`config.mk`:
```
export PLATFORM = ihp-sg13g2
export DESIGN_NAME = counter_flat
export DESIGN_NICKNAME = d
export VERILOG_FILES = /design/src/rtl/counter_pkg.sv /design/src/rtl/counter_if.sv /design/src/rtl/counter_mode_fsm.sv /design/src/rtl/counter.sv /design/src/flat_wrapper.sv
export SDC_FILE = /design/constraint.sdc
export NUM_CORES = 1
export LEC_CHECK = 0
export ABC_AREA = 1
export BUFFER_PORTS_ARGS = -buffer_cell sg13g2_buf_2
export CAP_MARGIN = 0
export CORE_AREA = 18 18 81 84
export CTS_CLUSTER_SIZE = 6
export DETAILED_ROUTE_END_ITERATION = 10
export DIE_AREA = 0 0 99 102
export PLACE_DENSITY_LB_ADDON = 0.2
export SYNTH_ARGS = -nofsm -noshare
export SYNTH_HDL_FRONTEND = slang
export SYNTH_SLANG_ARGS = --single-unit
export TNS_END_PERCENT = 100
```
`constraint.sdc`:
```
create_clock -name clk -period 0.8 [get_ports clk]
set_input_delay 0 -clock clk [delete_from_list [all_inputs] [get_ports clk]]
set_output_delay 0 -clock clk [all_outputs]
set_load 0.03 [all_outputs]
```
`src/rtl/counter_pkg.sv`:
```
// counter_pkg: shared mode encoding and default interval lengths for the
// programmable interval timer.
package counter_pkg;

  typedef enum logic [1:0] {
    IDLE  = 2'd0,
    SHORT = 2'd1,
    LONG  = 2'd2
  } cnt_mode_t;

  localparam int SHORT_CYCLES_DEF  = 16;
  localparam int LONG_CYCLES_DEF   = 64;
  localparam int ALMOST_CYCLES_DEF = 4;

endpackage : counter_pkg

```
`src/rtl/counter_if.sv`:
```
// counter_if: request/status bundle between the sequencing FSM (master)
// and the interval timer (slave).
interface counter_if;

  logic i_short_counter;  // level request for a short interval
  logic i_long_counter;   // level request for a long interval
  logic done_counter;     // terminal cycle of the active interval
  logic almost_done;      // cycles just before the terminal cycle
  logic done_FSM;         // registered one-cycle acknowledge

  modport master (
    output i_short_counter,
    output i_long_counter,
    input  done_counter,
    input  almost_done,
    input  done_FSM
  );

  modport slave (
    input  i_short_counter,
    input  i_long_counter,
    output done_counter,
    output almost_done,
    output done_FSM
  );

endinterface : counter_if

```
`src/rtl/counter_mode_fsm.sv`:
```
// counter_mode_fsm: picks the active interval mode from the two level
// requests (short wins over long) and flags every edge on which the mode
// changes so the count register can restart from zero.
module counter_mode_fsm
  import counter_pkg::*;
(
  input  logic      clk,
  input  logic      rst_n,
  input  logic      i_short,
  input  logic      i_long,
  output cnt_mode_t o_mode,
  output logic      o_restart
);

  localparam logic [1:0] ST_IDLE  = IDLE;
  localparam logic [1:0] ST_SHORT = SHORT;
  localparam logic [1:0] ST_LONG  = LONG;

  logic [1:0] r_mode;
  logic [1:0] w_next_mode;

  // Next-mode selection with short-interval priority.
  // NOTE: every signal driven in always_comb gets a default first, so no
  // path through the block can leave it unassigned and infer a latch.
  always_comb begin
    w_next_mode = ST_IDLE;
    if (i_short)     w_next_mode = ST_SHORT;
    else if (i_long) w_next_mode = ST_LONG;
  end

  // Mode register.
  // NOTE: sequential state uses non-blocking assignments so every flop
  // samples pre-edge values regardless of block ordering.
  always_ff @(posedge clk or negedge rst_n) begin
    if (!rst_n) r_mode <= ST_IDLE;
    else        r_mode <= w_next_mode;
  end

  assign o_mode    = cnt_mode_t'(r_mode);
  assign o_restart = (w_next_mode != r_mode);

endmodule : counter_mode_fsm

```
`src/rtl/counter.sv`:
```
// counter: programmable interval timer. Counts clock cycles while a short
// or long request is held, auto-reloading at the end of each interval.
// done_counter marks the terminal cycle, done_FSM is its registered copy.
// Optional feature: define COUNTER_ALMOST_DONE_EN to generate almost_done;
// otherwise almost_done is tied low and its compare is not built.
module counter
  import counter_pkg::*;
#(
  parameter int SHORT_CYCLES  = SHORT_CYCLES_DEF,
  parameter int LONG_CYCLES   = LONG_CYCLES_DEF,
  parameter int ALMOST_CYCLES = ALMOST_CYCLES_DEF,
  parameter int CNT_W         = $clog2(LONG_CYCLES)
) (
  input  logic      clk,
  input  logic      rst_n,
  counter_if.slave  bus
);

  localparam logic [CNT_W-1:0] SHORT_LAST = CNT_W'(SHORT_CYCLES - 1);
  localparam logic [CNT_W-1:0] LONG_LAST  = CNT_W'(LONG_CYCLES - 1);

  cnt_mode_t        w_mode;
  logic             w_restart;
  logic [CNT_W-1:0] w_limit_m1;
  logic             w_active;
  logic             w_done;
  logic [CNT_W-1:0] r_cnt;
  logic             r_done_fsm;

  counter_mode_fsm u_mode_fsm (
    .clk       (clk),
    .rst_n     (rst_n),
    .i_short   (bus.i_short_counter),
    .i_long    (bus.i_long_counter),
    .o_mode    (w_mode),
    .o_restart (w_restart)
  );

  // Terminal count for the current mode; IDLE reuses the short value but
  // is masked by w_active everywhere it matters.
  always_comb begin
    w_limit_m1 = SHORT_LAST;
    case (w_mode)
      LONG:    w_limit_m1 = LONG_LAST;
      default: w_limit_m1 = SHORT_LAST;
    endcase
  end

  assign w_active = (w_mode != IDLE);
  assign w_done   = w_active && (r_cnt == w_limit_m1);

  // Count register: restart on mode change, hold at zero in IDLE, wrap
  // (auto-reload) after the terminal cycle, otherwise increment.
  always_ff @(posedge clk or negedge rst_n) begin
    if (!rst_n)
      r_cnt <= '0;
    else if (w_restart || !w_active || (r_cnt == w_limit_m1))
      r_cnt <= '0;
    else
      r_cnt <= r_cnt + CNT_W'(1);
  end

  // Acknowledge flop: a pure one-cycle-delayed copy of done_counter.
  always_ff @(posedge clk or negedge rst_n) begin
    if (!rst_n) r_done_fsm <= 1'b0;
    else        r_done_fsm <= w_done;
  end

  assign bus.done_counter = w_done;
  assign bus.done_FSM     = r_done_fsm;

`ifdef COUNTER_ALMOST_DONE_EN
  logic [CNT_W-1:0] w_almost_lo;

  // Lower edge of the almost window; ALMOST_CYCLES < SHORT_CYCLES-1 keeps
  // this from underflowing in either mode.
  assign w_almost_lo     = w_limit_m1 - CNT_W'(ALMOST_CYCLES);
  assign bus.almost_done = w_active && (r_cnt >= w_almost_lo) && (r_cnt < w_limit_m1);
`else
  assign bus.almost_done = 1'b0;
`endif

endmodule : counter

```
`src/flat_wrapper.sv`:
```
// flat-port wrapper written by rule: the top's interface ports become plain ports
module counter_flat import counter_pkg::*;
#(
  parameter int SHORT_CYCLES  = SHORT_CYCLES_DEF,
  parameter int LONG_CYCLES   = LONG_CYCLES_DEF,
  parameter int ALMOST_CYCLES = ALMOST_CYCLES_DEF,
  parameter int CNT_W         = $clog2(LONG_CYCLES)
)
  (clk, rst_n, bus_i_short_counter, bus_i_long_counter, bus_done_counter, bus_almost_done, bus_done_FSM);
  counter_if bus_i ();
  input  logic clk;
  input  logic rst_n;
  input wire logic [$bits(bus_i.i_short_counter)-1:0] bus_i_short_counter;
  input wire logic [$bits(bus_i.i_long_counter)-1:0] bus_i_long_counter;
  output wire logic [$bits(bus_i.done_counter)-1:0] bus_done_counter;
  output wire logic [$bits(bus_i.almost_done)-1:0] bus_almost_done;
  output wire logic [$bits(bus_i.done_FSM)-1:0] bus_done_FSM;
  assign bus_i.i_short_counter = bus_i_short_counter;
  assign bus_i.i_long_counter = bus_i_long_counter;
  assign bus_done_counter = bus_i.done_counter;
  assign bus_almost_done = bus_i.almost_done;
  assign bus_done_FSM = bus_i.done_FSM;
  counter #(.SHORT_CYCLES(SHORT_CYCLES), .LONG_CYCLES(LONG_CYCLES), .ALMOST_CYCLES(ALMOST_CYCLES), .CNT_W(CNT_W)) u_core (.clk(clk), .rst_n(rst_n), .bus(bus_i));
endmodule
```
==> impl_metrics.yaml, run 1 <==
worst_setup_path:
  worstPathArrival_ns: 0.81
  ff2ff_setup_slack_ns: 0.01
  path_max_fanout: 3
  critPathRequiredTime_ns: 0.80
  crit_path_start_kind: "register"
  r2r_cells: 6
  cpPeakStageDelay_ns: 0.21
  r2r_start: "u_core.r_cnt[3]"
  critical_path_class: "register to output port"
  cp_num_buf_inv: 2
  cp_cell_sequence: "inv_1 > nor3_2 > nand2_2 > a21oi_2 > buf_8"
  reg2reg_to: "u_core.r_cnt[5]"
  end_kind: "output port"
  cp_top_family: "simple AND/OR/NAND/NOR gates"
  crit_path_top_delay_cell: "dfrbpq_1"
clock_tree:
  cts.sinks: 9
  cts_tree: "built"
  clockBufferDepth: 2
  ctsRootBufferMaster: "buf_2"
  cts_made_buffers: 3
  clkLatencyLatePin_ns: 0.16
  cts_max_level: 1
  hold_buffers: 1
  clk_pin_slew_ns: 0.06
floorplanning:
  rows: 17
  die_w_um: 99
  die-area_um2: 10100
  ios: 7
  taps: 0
  initial_core_util_pct: 19.41
  core_area_um2: 4010
  die-height_um: 102
drt:
  ant_nets: 0
  routed_wl_um: 1238
  first_pass_iters: 4
  num_vias: 333
  drt_iter0_markers: 24
  viasPerCell: 4.897
  drc: 0
  route.detailed.wl_per_inst_um: 18.21
synth:
  synth_area_per_cell_um2: 16.22
  syn_area_um2: 778.4
  syn_inst: 48
  netlist-cell-type-count: 17
  yosys_warnings: 1
  synth-seq-area-share_pct: 56.64
  ys_ff_latch: 9
  syn-num-nets: 52
sta:
  finalHoldWorstSlack_ns: 0.01090
  relSlewSlack_pct: 93.49
  fin_crit_sh_pct: 101.7
  max_freq_mhz: 1229
  slew_viol_final: 0
  drv_fanout: 0
  finalSetupViolCount: 1
  timing_hold_violations_final: 0
  period_minus_slack_ns: 0.8140
  fin_skew_ns: 0.009328
  worst_slew_pin_slew_ns: 0.1633
  worst_slack_ns: -0.01398
  rsz0062_at_grt: "true"
place:
  routabilityCongestion: 0.4496
  dp_hpwl_um: 918.4
  io_buffers: 5
cells_and_area:
  n_fill_cell: 291
  multi_input_area_um2: 310.3
  register_area_um2: 446.3
  n_antenna_cell: 0
  syn2layout_area_growth_pct: 28.44
  nets: 73
  drive_gt1_share_pct: 39.71
pwr:
  finalPower_mw: 0.8462
  clkPwrFrac_pct: 21.3
  seq_power_share_pct: 73.3
  switching_share_pct: 15.70
  p_comb_share_pct: 5.4
  powerDensity_nw_per_um2: 846.4
  irDropWorstVdd_mv: 4.071
  p_sw_mw: 0.1329
  p_leak_nw: 189.1
  p_int_mw: 0.7131
global_route:
  gr-total-overflow: 0
  antenna_found_initial: 0
  track_usage_pct: 1.992
  grt_pass1_vias: 359
  grt_pass1_wl_um: 2059
  grt_max_degree: 7
hold_path:
  min_to: "u_core.u_mode_fsm.o_mode[1]"
  hp-start: "bus_i_long_counter"
  hold_depth: 2
  hp-class: "primary input to register"
outcome:
  violations: "setup timing"
  status: "finished with violations"
job:
  cap_violations: 0
## stage by stage
step,std cells,cell area (um^2),worst slack (ns),utilization [%],TNS (ns)
2_1_floorplan,48,783.8,0.0002519,-,0
3_3_place_gp,56,851.0,0.03719,21.22,0
3_5_place_dp,56,851.0,0.05486,21.22,0
4_1_cts,65,948.9,-0.02354,23.67,-0.02354
5_1_grt,68,999.7,-0.08679,24.93,-0.2480
6_report,68,999.7,-0.01398,24.93,-0.01398
## final cells by class
| type | count | area share (%) |
|---|---|---|
| clock buffers | 3 | 2.722 |
| clock inverters | 1 | 0.5445 |
| tie cells | 1 | 0.7260 |
| multi-input cells | 30 | 31.03 |
| inverters | 7 | 4.719 |
| flip-flops and latches | 9 | 44.65 |
| repair buffers | 17 | 15.61 |
## sequential cells by signal (all words and copies together) (netlist names)
name / flops
u_core.bus.done_FSM: 1
u_core.u_mode_fsm.o_mode: 2
u_core.r_cnt: 6
## synthesized netlist by cell type
master	number	share of area, %
dfrbpq_1	9	57
buf_1	1	0.93
nor2_1	6	5.6
a21oi_1	2	2.3
nand2b_1	1	1.2
tielo	1	0.93
inv_1	6	4.2
nor2b_2	1	1.6
nor3_1	2	2.3
nor3_2	1	2.1
o21ai_1	1	1.2
nor2_2	1	1.4
nand2_1	7	6.5
xnor2_1	2	3.7
nand3_1	2	2.3
inv_4	1	1.4
nand2_2	4	5.6
## cell families after synthesis
group,after synthesis,share of synthesized area (%)
DFF,9,56.64
buffers and inverters,8,6.527
AOI/OAI and AO/OA,3,3.497
other,1,0.9324
and+or+nand+nor,25,28.67
xor gates and xnor gates,2,3.730
## metal layers
metal   wire (um)  vias to the layer above  track usage, %
Metal1          -                      194               -
Metal2        747                      131           5.454
Metal3        466                        8           2.787
Metal4         23                        0               0
Metal5          0                        -               0
## worst max path at each step
stage	from	endpoint	cells after the start
floorplan	u_core.r_cnt[0]	u_core.bus.done_FSM	4
global placement	u_core.r_cnt[0]	u_core.r_cnt[5]	5
detailed placement	u_core.u_mode_fsm.o_mode[0]	u_core.r_cnt[3]	7
CTS	u_core.r_cnt[1]	bus_done_counter	5
global route	u_core.u_mode_fsm.o_mode[0]	bus_done_counter	8
finish	u_core.r_cnt[3]	bus_done_counter	5
## layout by cell type, fill, tap and decap left out, types with 2 or more instances in the layout
master and n:
buf_1 11, buf_2 7, nand2_1 6, dfrbpq_1 6, inv_1 5, nand2_2 5
nor2_1 4, nor3_2 3, nor2_2 3, dfrbpq_2 3, xnor2_1 2, inv_2 2
nand3_1 2
## worst register-to-register path: cells and delay by family (launching register included)
family                 cells  stage delay [ns]
buffers and inverters      2             0.19
and+or+nand+nor            4             0.29
DFF                        1             0.21
## power by group through the flow
stage	combinational [mW]	sequential (mW)	clock [mW]
2_1_floorplan	0.0197	0.629	0
5_1_grt	0.0518	0.619	0.209
4_1_cts	0.0429	0.618	0.188
3_5_place_dp	0.0386	0.628	0
6_report	0.0461	0.620	0.180
3_3_place_gp	0.0388	0.628	0
## timing repair
| action | CTS | global route |
|---|---|---|
| cloned | 0 | 0 |
| pin swaps | 2 | 1 |
| hold endpoints to repair | 2 | 1 |
| resized for setup | 5 | 7 |
| setup buffers | 4 | 3 |
| endpoints found under the setup margin | 1 | 7 |
(Power assumes the default switching activity.)
==> run 2, diff against run 1 <==
CORE_AREA = 20 20 83 86   (was 18 18 81 84)
DIE_AREA = 0 0 103 106   (was 0 0 99 102)
clock period = 0.96 ns   (was 0.8 ns; I/O delays follow)
==> run 2 against run 1 <==
Compared with the run above:
- the flow now finishes without violations
- die area increased by 8.1%
- sequential share of layout area increased by 4.8 points
- cell area is 8.9% lower
- sequential power fell by 16%
- worst hold slack better by 0.036 ns
- cell count decreased by 12%
- global-route usage down 0.36 points
- critical endpoint unchanged
==> impl_metrics.yaml, run 2 (synthesized netlist as in run 1, its figures left out) <==
pwr:
  irDropWorstVdd_mv: 3.613
  powerDensity_nw_per_um2: 769.0
  p_leak_nw: 181.2
drt:
  route.detailed.wl_per_inst_um: 18.37
  num_vias: 298
  viasPerCell: 4.967
  drt_iter0_markers: 8
  first_pass_iters: 4
  drc: 0
  routed_wl_um: 1102
  ant_nets: 0
floorplanning:
  die-area_um2: 10920
  initial_core_util_pct: 20.63
  ios: 7
  die-height_um: 106
  die_w_um: 103
  core_area_um2: 3774
  rows: 16
  taps: 0
global_route:
  gr-total-overflow: 0
  grt_pass1_wl_um: 1807
  antenna_found_initial: 0
  grt_max_degree: 6
  grt_pass1_vias: 319
  track_usage_pct: 1.628
clock_tree:
  clkLatencyLatePin_ns: 0.16
  cts_made_buffers: 3
  clk_pin_slew_ns: 0.06
  cts_max_level: 1
  clockBufferDepth: 2
  ctsRootBufferMaster: "buf_2"
  cts_tree: "built"
  cts.sinks: 9
cells_and_area:
  drive_gt1_share_pct: 36.67
  fin_area_um2: 910.8
  register_area_um2: 450.0
  final_cell_mix: "buf_2, inv_1, nand2_1"
  n_fill_cell: 267
  syn2layout_area_growth_pct: 17.02
  nets: 65
  n_antenna_cell: 0
  regMostFlops: "u_core.r_cnt"
  largest_reg_flops: 6
  final_common_cell: "buf_2"
  multi_input_area_um2: 284.9
worst_setup_path:
  reg2reg_to: "u_core.r_cnt[5]"
  path_max_fanout: 4
  end_kind: "output port"
  r2r_cells: 6
  crit_path_start_kind: "register"
  critPathRequiredTime_ns: 0.96
  worstPathArrival_ns: 0.85
  r2r_start: "u_core.r_cnt[0]"
  endpoint: "bus_done_counter"
  ff2ff_setup_slack_ns: 0.16
  critical_path_class: "register to output port"
  worstSetupStartpoint: "u_core.r_cnt[0]"
sta:
  fin_crit_sh_pct: 88.75
  tns_ns: 0
  timing_hold_violations_final: 0
  slew_viol_final: 0
  worst_slew_pin_slew_ns: 0.1651
  fin_skew_ns: 0.003335
  max_freq_mhz: 1174
  rsz0062_at_grt: "false"
  worst_slack_ns: 0.1080
  finalSetupViolCount: 0
  period_minus_slack_ns: 0.8520
  drv_fanout: 0
  relSlewSlack_pct: 93.42
place:
  dpl-instance-area_um2: 823.7
  io_buffers: 5
  routabilityCongestion: 0.4573
  dp_slack_ns: 0.1918
  dp_hpwl_um: 889
hold_path:
  hp-class: "primary input to asynchronous set/reset pin"
job:
  cap_violations: 0
outcome:
  status: "complete, no violations"
[run 2: cell types whose count changed in the layout (fill, tap and decap cells not counted), moves of 2 or more]
cell      previous run  this run
dfrbpq_2             3         5
buf_1               11         2
nor3_1               0         2
dfrbpq_1             6         4
nor3_2               3         1
inv_2                2         0
nor2_1               4         6
inv_1                5         7
nor2_2               3         1
[run 2: metrics by stage]
step           hold WS [ns]  instances  utilization [%]  total power, mW
6_report            0.04652         60            24.13           0.7004
5_1_grt             0.04449         60            24.13           0.7281
4_1_cts           0.0001235         59            23.32           0.7007
3_5_place_dp         0.1093         53            21.83           0.5524
3_3_place_gp         0.1096         53            21.83           0.5534
2_1_floorplan       0.03223         48                -           0.5403
[run 2: worst min-delay path by stage]
stage          cells past startpoint                start                     endpoint  slack [ns]
6_report                           1                rst_n  u_core.u_mode_fsm.o_mode[1]        0.05
5_1_grt                            1                rst_n  u_core.u_mode_fsm.o_mode[1]        0.04
4_1_cts                            2   bus_i_long_counter  u_core.u_mode_fsm.o_mode[1]      0.0001
3_5_place_dp                       1  bus_i_short_counter  u_core.u_mode_fsm.o_mode[0]        0.11
3_3_place_gp                       1  bus_i_short_counter  u_core.u_mode_fsm.o_mode[0]        0.11
2_1_floorplan                      0  bus_i_short_counter  u_core.u_mode_fsm.o_mode[0]        0.03
[run 2: critical path, stage by stage (launching register included)]
cell      delay (ns)
dfrbpq_2        0.21
nand2_2         0.07
nor3_2          0.13
nand2_2         0.09
a21oi_2         0.07
buf_2           0.12
[run 2: area by class of cell]
cell class                      instances  share of cell area, %
Timing Repair Buffer                    9                  10.16
Inverter                                7                  4.781
Clock buffer                            3                  2.988
Sequential cell                         9                  49.40
Multi-Input combinational cell         30                  31.27
Clock inverter                          1                 0.5976
Tie cell                                1                 0.7968
[run 2: what timing repair did]
action,4_1_cts,5_1_grt
setup endpoints to repair,1,1
setup buffers,1,0
resized for setup,0,6
hold buffers,1,1
endpoints found under the hold margin,2,1
pin swaps,1,0
[run 2: routing by layer]
| metal | part of all wire [%] | global-route usage (%) | routed length [um] | vias up |
|---|---|---|---|---|
| Metal2 | 52 | 4.184 | 578 | 119 |
| Metal5 | 0 | 0 | 0 | - |
| Metal1 | - | - | - | 176 |
| Metal4 | 2.4 | 0 | 26 | 0 |
| Metal3 | 45 | 2.567 | 496 | 3 |
[run 2: power breakdown]
| group | switching (mW) | internal (mW) |
|---|---|---|
| combinational | 0.0176 | 0.0149 |
| sequential | 0.00527 | 0.515 |
| clock | 0.0823 | 0.0652 |
==> run 3, diff against run 2 <==
PLACE_DENSITY = 0.42   (was not set)
PLACE_DENSITY_LB_ADDON = not set   (was 0.2)
clock period = 1.1 ns   (was 0.96 ns; I/O delays follow)
==> run 3 against run 2 <==
Compared with the run above:
- sequential power shrank 13%
- global-route usage stayed put
- via count is 0.34% higher
- core utilization is 0.58 points lower
- sequential cell count did not move
- clock skew down 0.0028 ns
- sequential share of layout area increased by 0.19 points
==> impl_metrics.yaml, run 3 (synthesized netlist as in run 1, its figures left out) <==
worst_setup_path:
  cp_num_buf_inv: 1
  worstPathArrival_ns: 0.95
  end_kind: "output port"
  crit_path_start_kind: "register"
  cp_cell_sequence: "nand2_2 > nor3_2 > nand2_2 > a21oi_1 > buf_2"
  r2r_cells: 4
  critPathRequiredTime_ns: 1.10
  crit_path_top_delay_cell: "dfrbpq_1"
  reg2reg_to: "u_core.bus.done_FSM"
  ff2ff_setup_slack_ns: 0.31
  critical_path_class: "register to output port"
  cpPeakStageDelay_ns: 0.24
  path_max_fanout: 4
  cp_top_family: "simple AND/OR/NAND/NOR gates"
  crit_top_cell: "nand2_2"
  r2r_start: "u_core.r_cnt[0]"
hold_path:
  hp-class: "primary input to asynchronous set/reset pin"
pwr:
  p_int_mw: 0.5163
  p_comb_share_pct: 4.6
  p_sw_mw: 0.09002
  seq_power_share_pct: 74.4
  p_leak_nw: 181.0
  powerDensity_nw_per_um2: 682.2
  finalPower_mw: 0.6065
  clkPwrFrac_pct: 21.0
  switching_share_pct: 14.84
  irDropWorstVdd_mv: 2.381
drt:
  viasPerCell: 5.068
  drc: 0
  ant_nets: 0
  route.detailed.wl_per_inst_um: 18.81
  first_pass_iters: 4
  num_vias: 299
  routed_wl_um: 1110
  drt_iter0_markers: 4
sta:
  finalSetupViolCount: 0
  max_freq_mhz: 1052
  worst_slack_ns: 0.1495
  slew_viol_final: 0
  tns_ns: 0
  period_minus_slack_ns: 0.9505
  finalHoldWorstSlack_ns: 0.04785
  rsz0062_at_grt: "false"
  timing_hold_violations_final: 0
  worst_slew_pin_slew_ns: 0.1747
  relSlewSlack_pct: 93.03
  fin_skew_ns: 0.0005125
  drv_fanout: 0
  fin_crit_sh_pct: 86.41
global_route:
  gr-usage-metal2_pct: 3.816
  grt_max_degree: 6
  use_metal4_pct: 0
  grt_util_metal3_pct: 2.831
  track_usage_pct: 1.628
  grt_pass1_vias: 312
  grt_pass1_wl_um: 1864
  antenna_found_initial: 0
  gr-total-overflow: 0
  grt.busiest_layer: "Metal2"
cells_and_area:
  regMostFlops: "u_core.r_cnt"
  nets: 64
  syn2layout_area_growth_pct: 14.22
  final_common_cell: "dfrbpq_1"
  drive_gt1_share_pct: 27.12
  fin_area_um2: 889.1
  final_cell_mix: "dfrbpq_1, buf_2, inv_1, nand2_1, nor2_1"
  largest_reg_flops: 6
  n_antenna_cell: 0
clock_tree:
  hold_buffers: 1
  cts-resized-gates: 0
  postCtsSetupBuffers: 0
  clockBufferDepth: 2
  ctsRootBufferMaster: "buf_2"
  clk_pin_slew_ns: 0.05
  cts_max_level: 1
  cts_tree: "built"
  cts.sinks: 9
  cts_made_buffers: 3
  clkLatencyLatePin_ns: 0.15
floorplanning:
  die-area_um2: 10920
  core_area_um2: 3774
  rows: 16
  initial_core_util_pct: 20.63
  taps: 0
  die-height_um: 106
  ios: 7
  die_w_um: 103
place:
  dpl-instance-area_um2: 823.7
  io_buffers: 5
  routabilityCongestion: 0.4720
  dp_hpwl_um: 871.7
  dp_slack_ns: 0.3092
job:
  cap_violations: 0
outcome:
  status: "complete, no violations"
run 3: cell count changes in the layout (fill, tap and decap cells not counted), sizes merged:
cell  before  now
buf       10    9
run 3: layout make-up:
cell class / count / area [um^2]
flip-flops and latches: 9 / 440.9
tie cells: 1 / 7.258
clock inverters: 1 / 5.443
inverters: 7 / 43.55
fillers: 276 / 2885
multi-input cells: 30 / 279.4
clock buffers: 3 / 27.22
repair buffers: 8 / 85.28
run 3: power groups by stage:
stage / registers [mW] / clock network, mW / logic [mW]
CTS: 0.450 / 0.136 / 0.0267
global route: 0.450 / 0.151 / 0.0318
floorplan: 0.458 / 0 / 0.0139
detailed placement: 0.458 / 0 / 0.0243
global placement: 0.458 / 0 / 0.0243
finish: 0.451 / 0.127 / 0.0281
run 3: worst max-delay path by stage:
stage / slack [ns] / cells after the start / from / end
finish: 0.15 / 5 / u_core.r_cnt[0] / bus_done_counter
global route: 0.04 / 5 / u_core.r_cnt[0] / bus_done_counter
CTS: 0.13 / 5 / u_core.r_cnt[0] / bus_done_counter
detailed placement: 0.31 / 5 / u_core.r_cnt[0] / u_core.r_cnt[5]
global placement: 0.30 / 5 / u_core.r_cnt[0] / u_core.r_cnt[5]
floorplan: 0.17 / 4 / u_core.r_cnt[0] / u_core.bus.done_FSM
run 3: stage by stage:
stage | util (%) | std cells
floorplan | - | 48
global placement | 21.83 | 53
detailed placement | 21.83 | 53
CTS | 23.13 | 58
global route | 23.56 | 59
finish | 23.56 | 59
run 3: per-layer routing:
layer   vias up  routed length [um]
Metal3        6                 527
Metal4        0                  24
Metal5        -                   0
Metal1      173                   -
Metal2      120                 557
